--- config.mk ---
export PLATFORM = asap7
export DESIGN_NAME = tdm_rx_flat
export DESIGN_NICKNAME = d
export VERILOG_FILES = /design/src/rtl/tdm_rx_pkg.sv /design/src/rtl/tdm_rx_if.sv /design/src/rtl/tdm_rx_sync_edge.sv /design/src/rtl/tdm_rx.sv /design/src/flat_wrapper.sv
export SDC_FILE = /design/constraint.sdc
export NUM_CORES = 1
export LEC_CHECK = 0
export ABC_CLOCK_PERIOD_IN_PS = 360
export BUFFER_PORTS_ARGS = -buffer_cell BUFx2_ASAP7_75t_R
export CORE_ASPECT_RATIO = 2
export CORE_MARGIN = 1
export CORE_UTILIZATION = 61
export CORNER = BC
export CTS_CLUSTER_DIAMETER = 5
export CTS_CLUSTER_SIZE = 25
export DETAILED_ROUTE_END_ITERATION = 6
export PLACE_DENSITY = 0.8
export SETUP_SLACK_MARGIN = 50.0
export SYNTH_ARGS = -nofsm -noshare
export SYNTH_HDL_FRONTEND = slang
export SYNTH_SLANG_ARGS = --single-unit
--- constraint.sdc ---
# times in ps, capacitances in fF
create_clock -name clk -period 360 [get_ports clk]
set_input_delay 36 -clock clk [delete_from_list [all_inputs] [get_ports clk]]
set_output_delay 36 -clock clk [all_outputs]
set_load 5 [all_outputs]
--- src/rtl/tdm_rx_pkg.sv ---
// Shared definitions for the TDM / I2S / left-justified serial audio receiver.
// Framing mode constants, receiver state encoding and a width helper.
package tdm_rx_pkg;

    localparam int MODE_I2S = 0;
    localparam int MODE_LJ  = 1;
    localparam int MODE_TDM = 2;

    typedef enum logic [1:0] {
        ST_IDLE = 2'd0,
        ST_RUN  = 2'd1,
        ST_HOLD = 2'd2
    } rx_state_e;

    function automatic int clog2(input int v);
        int r;
        r = 0;
        while ((1 << r) < v) r++;
        return r;
    endfunction

endpackage

--- src/rtl/tdm_rx_if.sv ---
// Pad-side serial lines and the parallel frame output of the receiver.
// No backpressure: d is valid in the cycle ock is high, err marks a discarded frame.
interface tdm_rx_if #(
    parameter int ch = 2,
    parameter int b  = 16
);
    import tdm_rx_pkg::*;

    logic          sck;
    logic          ws;
    logic          sd;
    logic [ch*b-1:0] d;
    logic          ock;
    logic          err;
    logic          lock;
    rx_state_e     dbg_state;

    modport master (
        output sck, ws, sd,
        input  d, ock, err, lock, dbg_state
    );

    modport slave (
        input  sck, ws, sd,
        output d, ock, err, lock, dbg_state
    );

endinterface

--- src/rtl/tdm_rx_sync_edge.sv ---
// Two-flop synchronizer for one asynchronous line, optionally followed by
// registered rise/fall detection (EDGE=0 gives the plain synchronizer).
module tdm_rx_sync_edge #(
    parameter bit EDGE = 1'b1
) (
    input  logic clk,
    input  logic rst_n,
    input  logic a_i,
    output logic s_o,
    output logic rise_o,
    output logic fall_o
);

    logic [1:0] sync_q;

    always_ff @(posedge clk or negedge rst_n) begin
        if (!rst_n) sync_q <= '0;
        else        sync_q <= {sync_q[0], a_i};
    end

    assign s_o = sync_q[1];

    generate
        if (EDGE) begin : g_edge
            logic prev_q, rise_q, fall_q;

            always_ff @(posedge clk or negedge rst_n) begin
                if (!rst_n) begin
                    prev_q <= 1'b0;
                    rise_q <= 1'b0;
                    fall_q <= 1'b0;
                end else begin
                    prev_q <= s_o;
                    rise_q <= s_o & ~prev_q;
                    fall_q <= ~s_o & prev_q;
                end
            end

            assign rise_o = rise_q;
            assign fall_o = fall_q;
        end else begin : g_no_edge
            assign rise_o = 1'b0;
            assign fall_o = 1'b0;
        end
    endgenerate

endmodule

--- src/rtl/tdm_rx.sv ---
// Multi-channel serial audio receiver (I2S, left-justified, TDM DSP-A).
// Oversamples sck/ws/sd, assembles ch slots and publishes whole frames.
module tdm_rx
    import tdm_rx_pkg::*;
#(
    parameter int b    = 16,
    parameter int sw   = 32,
    parameter int ch   = 2,
    parameter int mode = 0
) (
    input logic  clk,
    input logic  rst_n,
    tdm_rx_if.slave bus
);

    localparam int N   = ch * sw;
    localparam int PW  = clog2(N + 1);
    localparam int SLW = clog2(ch);
    localparam logic [PW-1:0] POS_LAST = PW'(N - 1);

    logic sck_s, sck_rise, sck_fall, ws_s, sd_s;
    logic ws_r, ws_f, sd_r, sd_f, unused_sync;

    tdm_rx_sync_edge #(.EDGE(1'b1)) u_sck (
        .clk(clk), .rst_n(rst_n), .a_i(bus.sck),
        .s_o(sck_s), .rise_o(sck_rise), .fall_o(sck_fall)
    );
    tdm_rx_sync_edge #(.EDGE(1'b0)) u_ws (
        .clk(clk), .rst_n(rst_n), .a_i(bus.ws),
        .s_o(ws_s), .rise_o(ws_r), .fall_o(ws_f)
    );
    tdm_rx_sync_edge #(.EDGE(1'b0)) u_sd (
        .clk(clk), .rst_n(rst_n), .a_i(bus.sd),
        .s_o(sd_s), .rise_o(sd_r), .fall_o(sd_f)
    );

    assign unused_sync = ^{sck_s, sck_fall, ws_r, ws_f, sd_r, sd_f};

    rx_state_e       state_q, state_d;
    logic [PW-1:0]   pos_q, pos_d, cap_pos;
    logic [b-1:0]    sh_q [ch];
    logic [b-1:0]    sh_d [ch];
    logic [b:0]      sh_ext;
    logic [ch*b-1:0] d_q, d_d;
    logic            ock_q, ock_d, err_q, err_d, ws_prev_q;
    logic            fs, do_cap, last_hit;
    logic [SLW-1:0]  cap_slot;
    logic [31:0]     cap_bit;

    // Frame start: falling ws for I2S/LJ, rising ws for TDM, judged on sck rise only.
    always_comb begin
        fs = 1'b0;
        if (sck_rise) begin
            if (mode == MODE_TDM) fs = ws_s & ~ws_prev_q;
            else                  fs = ws_prev_q & ~ws_s;
        end
    end

    // LJ has no data delay: the fs bit is pos 0 of the new frame.
    always_comb begin
        do_cap  = 1'b0;
        cap_pos = pos_q;
        if (fs && mode == MODE_LJ) begin
            do_cap  = 1'b1;
            cap_pos = '0;
        end else if (sck_rise && state_q == ST_RUN) begin
            do_cap = 1'b1;
        end
    end

    assign last_hit = do_cap && (cap_pos == POS_LAST);
    assign cap_slot = SLW'(32'(cap_pos) / sw);
    assign cap_bit  = 32'(cap_pos) % sw;

    always_comb begin
        state_d = state_q;
        if (fs)            state_d = ST_RUN;
        else if (last_hit) state_d = ST_HOLD;
    end

    always_comb begin
        ock_d = last_hit;
        err_d = fs && (state_q == ST_RUN) && !last_hit;
    end

    always_comb begin
        pos_d  = pos_q;
        sh_d   = sh_q;
        d_d    = d_q;
        sh_ext = '0;
        if (do_cap) begin
            if (cap_bit < 32'(b)) begin
                sh_ext           = {sh_q[cap_slot], sd_s};
                sh_d[cap_slot]   = sh_ext[b-1:0];
            end
            pos_d = cap_pos + 1'b1;
        end
        if (last_hit) begin
            for (int k = 0; k < ch; k++) d_d[k*b +: b] = sh_d[k];
        end
        if (fs && mode != MODE_LJ) pos_d = '0;
    end

    always_ff @(posedge clk or negedge rst_n) begin
        if (!rst_n) state_q <= ST_IDLE;
        else        state_q <= state_d;
    end

    always_ff @(posedge clk or negedge rst_n) begin
        if (!rst_n) begin
            pos_q     <= '0;
            d_q       <= '0;
            ock_q     <= 1'b0;
            err_q     <= 1'b0;
            ws_prev_q <= 1'b0;
            for (int k = 0; k < ch; k++) sh_q[k] <= '0;
        end else begin
            pos_q <= pos_d;
            sh_q  <= sh_d;
            d_q   <= d_d;
            ock_q <= ock_d;
            err_q <= err_d;
            if (sck_rise) ws_prev_q <= ws_s;
        end
    end

    assign bus.d         = d_q;
    assign bus.ock       = ock_q;
    assign bus.err       = err_q;
    assign bus.lock      = (state_q != ST_IDLE);
    assign bus.dbg_state = state_q;

endmodule

--- src/flat_wrapper.sv ---
// flat-port wrapper written by rule: the top's interface ports become plain ports
module tdm_rx_flat import tdm_rx_pkg::*;
#(
    parameter int b    = 16,
    parameter int sw   = 32,
    parameter int ch   = 2,
    parameter int mode = 0
)
  (clk, rst_n, bus_sck, bus_ws, bus_sd, bus_d, bus_ock, bus_err, bus_lock, bus_dbg_state);
  tdm_rx_if #(.ch(ch), .b(b)) bus_i ();
  input logic clk;
  input logic rst_n;
  input wire logic [$bits(bus_i.sck)-1:0] bus_sck;
  input wire logic [$bits(bus_i.ws)-1:0] bus_ws;
  input wire logic [$bits(bus_i.sd)-1:0] bus_sd;
  output wire logic [$bits(bus_i.d)-1:0] bus_d;
  output wire logic [$bits(bus_i.ock)-1:0] bus_ock;
  output wire logic [$bits(bus_i.err)-1:0] bus_err;
  output wire logic [$bits(bus_i.lock)-1:0] bus_lock;
  output wire logic [$bits(bus_i.dbg_state)-1:0] bus_dbg_state;
  assign bus_i.sck = bus_sck;
  assign bus_i.ws = bus_ws;
  assign bus_i.sd = bus_sd;
  assign bus_d = bus_i.d;
  assign bus_ock = bus_i.ock;
  assign bus_err = bus_i.err;
  assign bus_lock = bus_i.lock;
  assign bus_dbg_state = bus_i.dbg_state;
  tdm_rx #(.b(b), .sw(sw), .ch(ch), .mode(mode)) u_core (.clk(clk), .rst_n(rst_n), .bus(bus_i));
endmodule
--- asap7_excerpts/config.mk ---
# Excerpt of asap7/config.mk
# The design's config.mk overrides what is set with ?=.
export DONT_USE_CELLS          = *x1p*_ASAP7* *xp*_ASAP7*
export DONT_USE_CELLS          += SDF* ICG*
export IO_PLACER_H             ?= M4
export IO_PLACER_V             ?= M5
export MIN_ROUTING_LAYER       ?= M2
export MIN_CLK_ROUTING_LAYER   ?= M4
export MAX_ROUTING_LAYER       ?= M7
--- asap7_excerpts/tech.lef ---
# Excerpt of asap7/lef/asap7_tech_1x_201209.lef
LAYER M2
  TYPE ROUTING ;
  DIRECTION HORIZONTAL ;
  WIDTH 0.018 ;
  PITCH 0.045 0.036 ;
END M2
LAYER M3
  TYPE ROUTING ;
  DIRECTION VERTICAL ;
  PITCH 0.036 ;
  WIDTH 0.018 ;
END M3
LAYER M4
  TYPE ROUTING ;
  DIRECTION HORIZONTAL ;
  PITCH 0.048 ;
  WIDTH 0.024 ;
END M4
LAYER M5
  TYPE ROUTING ;
  DIRECTION VERTICAL ;
  PITCH 0.048 ;
  WIDTH 0.024 ;
END M5
LAYER M6
  TYPE ROUTING ;
  DIRECTION HORIZONTAL ;
  PITCH 0.064 ;
  WIDTH 0.032 ;
END M6
LAYER M7
  TYPE ROUTING ;
  DIRECTION VERTICAL ;
  PITCH 0.064 ;
  WIDTH 0.032 ;
  TYPE ROUTING ;
  DIRECTION VERTICAL ;
END M7
# Excerpt of asap7/lef/asap7sc7p5t_28_R_1x_220121a.lef
SITE asap7sc7p5t
  CLASS CORE ;
  SIZE 0.054 BY 0.270 ;
END asap7sc7p5t
--- asap7_excerpts/setRC.tcl ---
# Excerpt of asap7/setRC.tcl
# Resistance in kohm and capacitance in fF, per um of wire. Final timing uses extracted values instead.
set_layer_rc -layer M2 -resistance 4.62311E-02 -capacitance 1.84542E-01
set_layer_rc -layer M3 -resistance 3.63251E-02 -capacitance 1.53955E-01
set_layer_rc -layer M4 -resistance 2.03083E-02 -capacitance 1.89434E-01
set_layer_rc -layer M5 -resistance 1.93005E-02 -capacitance 1.71593E-01
set_layer_rc -layer M6 -resistance 1.18619E-02 -capacitance 1.76146E-01
set_layer_rc -layer M7 -resistance 1.25311E-02 -capacitance 1.47030E-01
set_wire_rc -signal -resistance 3.23151E-02 -capacitance 1.73323E-01
set_wire_rc -clock -resistance 5.13971E-02 -capacitance 1.44549E-01
--- asap7_excerpts/cells.lib ---
/* An excerpt, not the whole library; the values are those that the flow read. Cells: for some kinds
   of gate, the type with the most instances after synthesis of the first run. It also covers part
   of the worst setup path after layout of the first run. Delay tables are given for some arcs of
   that path, cut to the rows and columns near its slews and loads. Further tables are examples,
   with their first few index points only. Units and nominal conditions, the same in each file, are
   given once. Other cells, attributes and tables are omitted. */
/* asap7/lib/NLDM/asap7sc7p5t_AO_RVT_FF_nldm_211120.lib.gz */
library (asap7sc7p5t_AO_RVT_FF_nldm_211120) {
  delay_model : table_lookup;
  capacitive_load_unit (1,ff);
  leakage_power_unit : "1pW";
  time_unit : "1ps";
  voltage_unit : "1V";
  nom_temperature : 0;
  nom_voltage : 0.77;
  operating_conditions (PVT_0P77V_0C) {
    process : 1;
    temperature : 0;
    voltage : 0.77;
  }
  lu_table_template (delay_template_7x7_x1) {
    variable_1 : input_net_transition;
    variable_2 : total_output_net_capacitance;
  }
  cell (AOI21x1_ASAP7_75t_R) {
    area : 0.11664;
    pin (Y) {
      direction : output;
      function : "(!A1 * !B) + (!A2 * !B)";
      timing () {
        related_pin : "A2";
        timing_sense : negative_unate;
        timing_type : combinational;
        cell_rise (delay_template_7x7_x1) {
          index_1 ("40, 80, 160");
          index_2 ("0.72, 1.44, 2.88");
          values ( \
            "13.1869, 15.8286, 20.4805", \
            "17.0023, 20.3459, 26.1667", \
            "22.9044, 27.1395, 34.3163" \
          );
        }
      }
    }
    pin (A1) {
      direction : input;
      capacitance : 1.23979;
    }
    pin (A2) {
      direction : input;
      capacitance : 1.08977;
    }
    pin (B) {
      direction : input;
      capacitance : 1.24162;
    }
  }
}
/* asap7/lib/NLDM/asap7sc7p5t_INVBUF_RVT_FF_nldm_220122.lib.gz */
library (asap7sc7p5t_INVBUF_RVT_FF_nldm_211120) {
  lu_table_template (delay_template_7x7_x1) {
    variable_1 : input_net_transition;
    variable_2 : total_output_net_capacitance;
  }
  cell (INVx1_ASAP7_75t_R) {
    area : 0.04374;
    leakage_power () {
      value : 32.6162;
    }
    pin (Y) {
      direction : output;
      function : "!A";
      timing () {
        related_pin : "A";
        timing_sense : negative_unate;
        timing_type : combinational;
        cell_rise (delay_template_7x7_x1) {
          index_1 ("20, 40, 80, 160");
          index_2 ("1.44, 2.88");
          values ( \
            "11.5546, 16.0743", \
            "15.3862, 21.4407", \
            "20.7902, 28.861", \
            "28.3053, 39.0587" \
          );
        }
      }
    }
    pin (A) {
      direction : input;
      capacitance : 0.683716;
    }
  }
}
/* asap7/lib/NLDM/asap7sc7p5t_OA_RVT_FF_nldm_211120.lib.gz */
library (asap7sc7p5t_OA_RVT_FF_nldm_211120) {
  cell (OAI21x1_ASAP7_75t_R) {
    area : 0.11664;
    leakage_power () {
      value : 91.5746;
    }
    pin (Y) {
      direction : output;
      function : "(!A1 * !A2) + (!B)";
    }
    pin (A1) {
      direction : input;
      capacitance : 1.23921;
    }
    pin (A2) {
      direction : input;
      capacitance : 1.07892;
    }
    pin (B) {
      direction : input;
      capacitance : 1.37889;
    }
  }
}
/* asap7/lib/NLDM/asap7sc7p5t_SIMPLE_RVT_FF_nldm_211120.lib.gz */
library (asap7sc7p5t_SIMPLE_RVT_FF_nldm_250407) {
  lu_table_template (delay_template_7x7) {
    variable_1 : input_net_transition;
    variable_2 : total_output_net_capacitance;
  }
  cell (AND4x1_ASAP7_75t_R) {
    area : 0.10206;
    pin (Y) {
      direction : output;
      function : "(A * B * C * D)";
      timing () {
        related_pin : "D";
        timing_sense : positive_unate;
        timing_type : combinational;
        cell_rise (delay_template_7x7) {
          index_1 ("20, 40");
          index_2 ("11.52, 23.04");
          values ( \
            "54.8279, 85.1505", \
            "56.5559, 86.8762" \
          );
        }
      }
    }
    pin (A) {
      direction : input;
      capacitance : 0.65759;
    }
    pin (B) {
      direction : input;
      capacitance : 0.613859;
    }
    pin (C) {
      direction : input;
      capacitance : 0.612111;
    }
    pin (D) {
      direction : input;
      capacitance : 0.630056;
    }
  }
  cell (NAND2x2_ASAP7_75t_R) {
    area : 0.1458;
    pin (Y) {
      direction : output;
      function : "(!A) + (!B)";
      timing () {
        related_pin : "B";
        timing_sense : negative_unate;
        timing_type : combinational;
        cell_fall (delay_template_7x7) {
          index_1 ("80, 160");
          index_2 ("11.52, 23.04");
          values ( \
            "32.4248, 48.6971", \
            "40.5253, 62.1803" \
          );
        }
      }
    }
    pin (A) {
      direction : input;
      capacitance : 2.09909;
    }
    pin (B) {
      direction : input;
      capacitance : 2.22176;
    }
  }
}
/* asap7/lib/NLDM/asap7sc7p5t_SEQ_RVT_FF_nldm_220123.lib */
library (asap7sc7p5t_SEQ_RVT_FF_nldm_220123) {
  lu_table_template (delay_template_7x7) {
    variable_1 : input_net_transition;
    variable_2 : total_output_net_capacitance;
  }
  power_lut_template (passive_power_template_7x1) {
    variable_1 : input_transition_time;
  }
  cell (DFFASRHQNx1_ASAP7_75t_R) {
    area : 0.37908;
    leakage_power () {
      value : 190.671;
    }
    pin (QN) {
      direction : output;
      function : "IQN";
      timing () {
        related_pin : "CLK";
        timing_sense : non_unate;
        timing_type : rising_edge;
        cell_fall (delay_template_7x7) {
          index_1 ("5, 10, 20");
          index_2 ("2.88, 5.76");
          values ( \
            "46.7566, 56.3899", \
            "48.2945, 57.9249", \
            "51.0991, 60.73" \
          );
        }
      }
    }
    pin (CLK) {
      direction : input;
      capacitance : 0.503152;
      internal_power () {
        when : "(!D * !RESETN * !SETN * !QN)";
        rise_power (passive_power_template_7x1) {
          index_1 ("5, 10, 20");
          values ( \
            "0.3345, 0.32966, 0.324972" \
          );
        }
      }
    }
    pin (D) {
      direction : input;
      capacitance : 0.623429;
    }
    pin (RESETN) {
      direction : input;
      capacitance : 0.802909;
    }
    pin (SETN) {
      direction : input;
      capacitance : 1.16446;
    }
    ff (IQN,IQNN) {
      clear : "!SETN";
      clocked_on : "CLK";
      next_state : "!D";
      preset : "!RESETN";
    }
  }
}
* Use of the excerpt's cells after synthesis of the first run
** Cells by type
- DFFASRHQNx1 :: count 84, area 31.843 sq um
- INVx1 :: count 44, area 1.925 sq um
- OAI21x1 :: count 34, area 3.966 sq um
- AOI21x1 :: count 32, area 3.732 sq um
- NAND2x2 :: count 2, area 0.292 sq um
- AND4x1 :: count 1, area 0.102 sq um
- types not in the excerpt (18) :: count 117, area 10.848 sq um
- total :: count 314, area 52.707 sq um

* Slew, load and delay along the final worst setup path of the first run
Extracted parasitics: loads include the wires, and delays are computed at the effective capacitance, not at the whole load.
** Start of the path
- Path type :: register to register
- Clock arrival at the launching flip-flop :: 46.7 ps
** Arc by arc
- DFFASRHQNx1 :: arc CLK -> QN, edge in and out rise -> fall, wire delay to the input 0.0 ps, input transition 17.5 ps, output load 5.56 fF, arc delay 59.0 ps
- INVx1 :: arc A -> Y, edge in and out fall -> rise, wire delay to the input 0.5 ps, input transition 41.1 ps, output load 2.21 fF, arc delay 18.7 ps
- AND4x1 :: arc D -> Y, edge in and out rise -> rise, wire delay to the input 0.2 ps, input transition 23.5 ps, output load 16.74 fF, arc delay 67.4 ps
- NAND2x2 :: arc B -> Y, edge in and out rise -> fall, wire delay to the input 0.4 ps, input transition 109.2 ps, output load 20.37 fF, arc delay 46.1 ps
- AOI21x1 :: arc A2 -> Y, edge in and out fall -> rise, wire delay to the input 6.3 ps, input transition 80.5 ps, output load 0.88 fF, arc delay 17.8 ps
** At the end point
- Arrival :: 263.3 ps
- Required time :: 392.1 ps
- Setup slack :: 128.8 ps

==> flow_summary.yaml, run 1 <==
run_status:
  outcome: "finished clean"
sta:
  fin_hold_ws_ps: 4.653
  finalHoldViolations: 0
  drv_slew: 0
  fmax_mhz: 4326
  setup_viol: 0
  tightest_slew_ps: 209.3
  slew_headroom: 0.3461
  fin_crit_ps: 231.2
  timing.setup.tns_ps: 0
  rsz0062_at_grt: "no"
  clock_skew_ps: 2.644
  fin_crit_sh: 0.6421
drt:
  highest_layer: "M5"
  wirelength_um: 839
  vias: 3235
  avgViaCountPerCell: 5.958
  drt-initial-drc-count: 75
  drtAntennaViolNets: 0
  wl_m3_um: 491
  dr.pass1.iters: 3
  drc: 0
  routed-wl-m4_um: 55
  wl_per_cell_um: 1.545
  wl_m2_um: 263
cells_and_area:
  final_cells: 543
  finish.utilization: 0.7485
  num-nets-final: 447
  fill_cells: 452
  diodes: 0
  syn_to_final_growth_pct: 20.25
  drive_gt1_frac: 0.2282
critical_path:
  worst-r2r-setup-slack_ps: 129
  timing.rr.end: "u_core.sh_q[27]$_DFF_PN0_"
  r2r_cells: 4
  start_kind: "register"
  worstPathArrival_ps: 263
  crit_path_end_kind: "register"
  cp_data_required_time_ps: 392
  critPathKind: "register to register"
  crit-reg2reg-launch: "u_core.u_sck.rise_o$_DFF_PN0_"
  path_max_fanout: 18
cts:
  cts.path.max_buffers: 2
  clk_latency_ps: 47
  cts_tree: "done"
  cts_root_buffer: "BUFx4"
  htreeDepth: 3
  cts_hold_buf: 8
  post-cts-setup-buffer-count: 0
  clkTransAtPathRegs_ps: 18
  clock-sinks: 84
  post_cts_resized: 0
  cts_buffers: 9
global_routing:
  grt_max_degree: 84
  grt-ovfl-total: 0
  grt_pass1_vias: 3200
  grt_pass1_wl_um: 1434
  grt_usage: 0.08466
die:
  die_h_um: 15.14
  die-area_um2: 129.8
  core_area_um2: 84.68
  rows: 48
  pin_count: 42
  die_w_um: 8.572
  start_util: 0.6224
synthesis:
  synth-async-reset-ratio: 1.000
  synth_common_cells: "DFFASRHQNx1, INVx1, OAI21x1, AOI21x1"
  synth.most_common_cell: "DFFASRHQNx1"
  yosys.area.top_type: "DFFASRHQNx1"
  yosys_warnings: 1
  synth_flop_cell: "DFFASRHQNx1"
  yosysSeqAreaShare: 0.6041
  ys_seq_elements: 84
  ys_types: 24
  synth.avg_cell_area_um2: 0.1679
  syn_area_um2: 52.71
  syn_inst: 314
  synth_top_area_frac: 0.6041
  yosys-top-cells-area: "DFFASRHQNx1, OAI21x1, AOI21x1"
run:
  max_cap_viol_count: 0
worst_hold_path:
  worst_hold_path_type: "input port to async pin"
pwr:
  p_leak_nw: 27.34
  peakVddDrop_mv: 2.423
  p_total_mw: 0.6757
  power_density_nw_per_um2: 10660
place:
  io_buffers: 41
  dpl.cell_count: 519
  gp_congestion: 0.5378
  hpwlAfterDp_um: 584.8
[cell families (layout without fill, tap and decap cells)]
| logic type | count (synthesis) | after routing | share of synthesized area |
|---|---|---|---|
| simple gates | 89 | 89 | 0.1582 |
| flops | 84 | 84 | 0.6041 |
| xor+xnor | 3 | 3 | 0.009129 |
| compound gates | 71 | 71 | 0.1555 |
| buf+inv | 66 | 116 | 0.07220 |
| other cells | 1 | 84 | 0.0008299 |
[where the power goes]
part | switching [mW] | internal, mW | leakage, nW
registers | 0.0461 | 0.302 | 8.99
logic | 0.0458 | 0.0431 | 16.8
clock network | 0.110 | 0.129 | 1.53
total | 0.202 | 0.474 | 27.3
[placed cells by master (no fill, tap or decap), drive strengths merged]
cell / instances
AND2: 20
AND3: 20
AND4: 1
AND5: 1
AO21: 1
AOI21: 32
BUF: 70
DFFASRHQN: 84
INV: 46
NAND2: 6
NOR2: 2
OA21: 4
OAI21: 34
OR3: 19
OR4: 17
OR5: 3
TIEHI: 84
XNOR2: 2
XOR2: 1
[flip-flops by register name, indices dropped and copies added, names as in the netlist]
register / flops
u_core.ws_prev_q: 1
u_core.cap_pos: 7
u_core.u_sck.rise_o: 1
u_core.u_sd.sync_q: 2
u_core.u_sck.g_edge.prev_q: 1
u_core.u_ws.sync_q: 2
u_core.bus.dbg_state: 2
u_core.bus.err: 1
u_core.sh_q: 32
u_core.bus.ock: 1
u_core.u_sck.sync_q: 2
u_core.bus.d: 32
[critical path, cell delays in order (launching register included)]
cell         delay (ps)
DFFASRHQNx1          59
INVx1                19
AND4x1               67
NAND2x2              46
AOI21x1              18
[final cells by class]
cell class	count	area [µm²]	share of cell area
clock buffer	16	1.939	0.03060
tap	96	2.799	0.04417
sequential	84	31.84	0.5024
inverter	46	2.041	0.03221
multi-input combinational	163	17.01	0.2685
tie	84	3.674	0.05797
timing repair buffer	54	4.068	0.06418
[worst max path at each step]
stage                                              startpoint                           end  cells after the start
after floorplan           u_core.bus.dbg_state[1]$_DFFE_PN0P_  u_core.bus.d[27]$_DFFE_PN0P_                      6
after global placement          u_core.cap_pos[5]$_DFFE_PN0P_  u_core.bus.d[21]$_DFFE_PN0P_                      5
after detailed placement        u_core.cap_pos[5]$_DFFE_PN0P_  u_core.bus.d[23]$_DFFE_PN0P_                      5
after CTS                       u_core.cap_pos[5]$_DFFE_PN0P_  u_core.bus.d[23]$_DFFE_PN0P_                      5
after global routing            u_core.cap_pos[5]$_DFFE_PN0P_  u_core.bus.d[23]$_DFFE_PN0P_                      5
final                           u_core.u_sck.rise_o$_DFF_PN0_     u_core.sh_q[27]$_DFF_PN0_                      4
[metal layers]
layer  global-route usage  up-vias
M1                      -     1208
M2                 0.1593     1835
M3                 0.1965      158
M4                0.02137       34
M5                0.03334        0
M6                      0        0
M7                      0        -
[through the flow]
step	cell area (µm²)	worst slack (ps)
final	63.38	128.8
after detailed placement	60.86	130.7
after global routing	63.38	118.0
after global placement	60.86	136.9
after floorplan	56.34	162.1
after CTS	63.38	127.2
Note: power is estimated with default switching activity, not from simulation.
==> inputs of run 2 (changes only) <==
ABC_CLOCK_PERIOD_IN_PS = 230   (was 360)
CORE_UTILIZATION = 59   (was 61)
PLACE_DENSITY = 0.77   (was 0.8)
clock period = 230 ps   (was 360 ps; I/O delays follow)
==> run 2 against run 1 <==
Effect of this change: sequential share of layout area is 2.2 points lower; sequential power is 53% higher; non-clock buffer count is 25 higher; via count is 4.2% higher; final cell count up 5.0%; combinational power grew 95%.
==> flow_summary.yaml, run 2 (synthesized netlist as in run 1, its figures left out) <==
run_status:
  outcome: "finished clean"
sta:
  slew_headroom: 0.6414
  finalWorstSetupSlack_ps: 39.35
  drv_slew: 0
  clock_skew_ps: 3.337
  finalHoldViolations: 0
  fin_crit_ps: 190.7
  timing.setup.tns_ps: 0
  fmax_mhz: 5245
  tightest_slew_ps: 114.7
  fin_hold_ws_ps: 1.767
  setup_viol: 0
  fin_crit_sh: 0.8289
  rsz0062_at_grt: "yes"
cts:
  cts_root_buffer: "BUFx4"
  cts.path.max_buffers: 2
  clkTransAtPathRegs_ps: 19
  cts_tree: "done"
  cts_buffers: 9
  clock-sinks: 84
  htreeDepth: 3
  clk_latency_ps: 47
die:
  die-area_um2: 133.4
  core_area_um2: 87.87
  pin_count: 42
  die_w_um: 8.683
  start_util: 0.5998
  die_h_um: 15.37
  rows: 49
global_routing:
  grt_pass1_vias: 3190
  grt_usage: 0.08422
  grt-ovfl-total: 0
  grt_pass1_wl_um: 1437
  grt_max_degree: 33
pwr:
  power_density_nw_per_um2: 15720
  peakVddDrop_mv: 5.444
  p_leak_nw: 31.36
drt:
  drt-initial-drc-count: 42
  drtAntennaViolNets: 0
  dr.pass1.iters: 4
  wirelength_um: 904
  drc: 0
  avgViaCountPerCell: 5.914
  vias: 3371
  wl_per_cell_um: 1.586
place:
  io_buffers: 41
  pre_cts_ws_ps: 25.76
  gp_congestion: 0.5222
  hpwlAfterDp_um: 607
critical_path:
  crit_chain: "OR5x1, OR4x2, BUFx6f, NOR2x2, BUFx3, OA21x2"
  crit_buf_inv: 2
  cpMaxStageDelayCell: "DFFASRHQNx1"
  worstPathArrival_ps: 225
  slowest_delay_ps: 45
  path_max_fanout: 5
  critPathTopFamily: "simple AND/OR/NAND/NOR gates"
  start_kind: "register"
  critPathKind: "register to register"
  cp_data_required_time_ps: 264
  crit_path_end_kind: "register"
cells_and_area:
  final_cell_mix: "DFFASRHQNx1, TIEHIx1, BUFx2"
  fill_cells: 416
  finish.utilization: 0.7546
  diodes: 0
  multiInputGateArea_um2: 17.22
  drive_gt1_frac: 0.2775
  num-nets-final: 472
  regArea_um2: 31.84
  syn_to_final_growth_pct: 25.81
run:
  max_cap_viol_count: 0
worst_hold_path:
  worst_hold_path_type: "input port to async pin"
-- run 2: worst paths after layout --
check	start	end	slack, ps	cells past startpoint
max reg2reg	u_core.cap_pos[3]$_DFFE_PN0P_	u_core.bus.dbg_state[1]$_DFFE_PN0P_	39	6
max	u_core.cap_pos[3]$_DFFE_PN0P_	u_core.bus.dbg_state[1]$_DFFE_PN0P_	39	6
min	rst_n	u_core.bus.d[3]$_DFFE_PN0P_	2	2
min in group clk	bus_sd	u_core.u_sd.sync_q[0]$_DFF_PN0_	8	4
min reg2reg	u_core.u_ws.sync_q[0]$_DFF_PN0_	u_core.u_ws.sync_q[1]$_DFF_PN0_	31	1
max in group asynchronous	rst_n	u_core.sh_q[30]$_DFF_PN0_	158	3
-- run 2: what timing repair did --
item                       in CTS  in global routing
setup buffers                  12                  3
setup endpoints to repair      68                 65
hold buffers                   10                  0
cloned                          1                  2
hold endpoints to repair       33                  0
pin swaps                       7                  3
resized for setup              11                  4
-- run 2: final cells by class --
type,count,area share
clock inverters,3,0.003738
clock buffers,13,0.02133
inverters,46,0.03100
well taps,98,0.04310
flip-flops and latches,84,0.4802
repair buffers,79,0.1055
tie cells,84,0.05541
multi-input cells,163,0.2597
-- run 2: routing by layer --
layer,global-route usage,up-vias,routed length (µm)
M7,0,-,0
M2,0.1605,1908,284
M5,0.03281,0,26
M6,0,0,0
M4,0.02019,30,62
M1,-,1258,-
M3,0.1956,175,531
-- run 2: stage by stage --
step	area [µm²]	total power [mW]	cells
after floorplan	56.69	0.6639	397
after global placement	61.54	0.6885	526
after detailed placement	61.54	0.6939	526
after CTS	65.51	1.043	565
after global routing	66.31	1.072	570
final	66.31	1.042	570
-- run 2: power by group --
part	switching (mW)	internal [mW]
Combinational	0.0879	0.0852
Clock	0.184	0.151
Sequential	0.0624	0.471
==> inputs of run 3 (changes only) <==
ABC_CLOCK_PERIOD_IN_PS = 180   (was 230)
clock period = 180 ps   (was 230 ps; I/O delays follow)
==> run 3 against run 2 <==
Effect of this change: the run now ends with setup timing unresolved; global-route usage grew 1.4 points; clock skew decreased by 0.16 ps; first-iteration DRC count up 69%; sequential power is 28% higher; count of clock-buffer cells in the layout up 1; worst hold slack improved by 1.1 ps; cell area increased by 11%; highest routed layer unchanged.
==> flow_summary.yaml, run 3 (synthesized netlist as in run 1, its figures left out) <==
sta:
  clock_skew_ps: 3.172
  fmax_mhz: 5230
  tightest_slew_ps: 45.45
  finalHoldViolations: 0
  finalWorstSetupSlack_ps: -11.22
  rsz0062_at_grt: "yes"
  fin_crit_sh: 1.062
  setup_viol: 38
  drv_slew: 0
  slew_headroom: 0.8580
  fin_crit_ps: 191.2
die:
  core_area_um2: 87.87
  rows: 49
  pin_count: 42
  die-area_um2: 133.4
  start_util: 0.5998
  die_w_um: 8.683
  die_h_um: 15.37
global_routing:
  grt_pass1_vias: 3554
  grt_pass1_wl_um: 1649
  grt_max_degree: 20
  grt-ovfl-total: 0
  grt_usage: 0.09820
cts:
  cts_buffers: 9
  cts_tree: "done"
  clkTransAtPathRegs_ps: 19
  cts.path.max_buffers: 2
  clock-sinks: 84
  htreeDepth: 3
  clk_latency_ps: 47
  cts_root_buffer: "BUFx4"
cells_and_area:
  final_area_um2: 73.29
  drive_gt1_frac: 0.3621
  final_common_cell: "BUFx3"
  syn_to_final_growth_pct: 39.06
  diodes: 0
  fill_cells: 373
  num-nets-final: 533
  final_cell_mix: "BUFx3, DFFASRHQNx1, TIEHIx1"
  final_cells: 631
place:
  hpwlAfterDp_um: 668.8
  dpl.cell_count: 547
  pre_cts_ws_ps: -9.542
  gp_congestion: 0.5261
  io_buffers: 41
  placed_area_um2: 63.45
pwr:
  p_total_mw: 1.452
  power_switching_mw: 0.4407
  p_leak_nw: 42.98
  seq_power_share: 0.471
  pwr-share-clk: 0.347
  p_int_mw: 1.011
  peakVddDrop_mv: 4.753
  power_density_nw_per_um2: 19800
  switching_share: 0.3036
  p_comb_frac: 0.182
drt:
  drt-initial-drc-count: 71
  wl_per_cell_um: 1.726
  drtAntennaViolNets: 0
  wl_m2_um: 314
  vias: 3767
  wirelength_um: 1089
  drc: 0
  routed-wl-m4_um: 88
  wl_m3_um: 657
  highest_layer: "M5"
  dr.pass1.iters: 2
  avgViaCountPerCell: 5.970
run_status:
  violations: "setup timing"
  outcome: "finished, violations left"
worst_hold_path:
  hold_depth: 4
  worst_hold_path_type: "input port to register"
critical_path:
  critPathKind: "register to register"
  cp_data_required_time_ps: 223
  path_max_fanout: 9
  r2r_cells: 6
  crit_path_end_kind: "register"
  worstPathArrival_ps: 234
  start_kind: "register"
run:
  max_cap_viol_count: 0
[run 3: changes by cell type in the layout (fill, tap and decap cells not counted), moves of 2 or more]
cell / previous run / this run
BUFx3: 14 / 100
INVx4: 2 / 0
BUFx6f: 10 / 21
AND2x4: 0 / 3
BUFx2: 53 / 17
INVx3: 1 / 3
BUFx12: 0 / 3
AND2x2: 20 / 17
[run 3: through the flow]
| step | TNS (ps) | util | hold slack, ps |
|---|---|---|---|
| 2_1_floorplan | -184.6 | - | 1.097 |
| 3_3_place_gp | -183.5 | 0.7221 | 19.03 |
| 3_5_place_dp | -249.5 | 0.7221 | 19.12 |
| 4_1_cts | -170.3 | 0.8112 | 1.897 |
| 5_1_grt | -420.8 | 0.8341 | 0.3755 |
| 6_report | -290.1 | 0.8341 | 2.899 |
[run 3: power groups by stage]
stage	logic, mW	clock network (mW)	registers [mW]
finish	0.264	0.503	0.684
global placement	0.214	0	0.696
floorplan	0.156	0	0.694
detailed placement	0.216	0	0.698
CTS	0.248	0.504	0.682
global route	0.273	0.524	0.689
[run 3: final cells by class]
class / count / area [µm²] / share of cell area
tie cells: 84 / 3.674 / 0.05013
well taps: 98 / 2.858 / 0.03899
multi-input cells: 163 / 17.51 / 0.2389
clock buffers: 14 / 1.866 / 0.02546
repair buffers: 140 / 13.33 / 0.1818
clock inverters: 2 / 0.1458 / 0.001989
inverters: 46 / 2.070 / 0.02825
flip-flops and latches: 84 / 31.84 / 0.4345
[run 3: critical path: stages (launching register included)]
cell and delay, ps:
DFFASRHQNx1 46, OR5x1 31, OR4x2 33, BUFx6f 17, NOR2x2 21, BUFx3 26
OAI21x1 9
[run 3: per-layer routing]
layer  vias to the layer above  global-route usage
M3                         239              0.2331
M1                        1380                   -
M5                           0             0.03568
M4                          36             0.02233
M2                        2112              0.1847
M7                           -                   0
M6                           0                   0
[run 3: path summary, 6_finish.rpt]
kind | startpoint | end | slack (ps)
max | u_core.cap_pos[1]$_DFFE_PN0P_ | u_core.bus.d[13]$_DFFE_PN0P_ | -11
min | bus_sd | u_core.u_sd.sync_q[0]$_DFF_PN0_ | 3
max reg2reg | u_core.cap_pos[1]$_DFFE_PN0P_ | u_core.bus.d[13]$_DFFE_PN0P_ | -11
min reg2reg | u_core.u_ws.sync_q[0]$_DFF_PN0_ | u_core.u_ws.sync_q[1]$_DFF_PN0_ | 31
max in group asynchronous | rst_n | u_core.sh_q[16]$_DFF_PN0_ | 146
min in group asynchronous | rst_n | u_core.bus.d[18]$_DFFE_PN0P_ | 10
[run 3: repair_timing]
item | in CTS | in global routing
hold endpoints to repair | 17 | 0
hold buffers | 12 | 0
pin swaps | 15 | 5
setup buffers | 39 | 14
gates resized for setup | 63 | 11
endpoints found under the setup margin | 112 | 112
cloned | 1 | 2
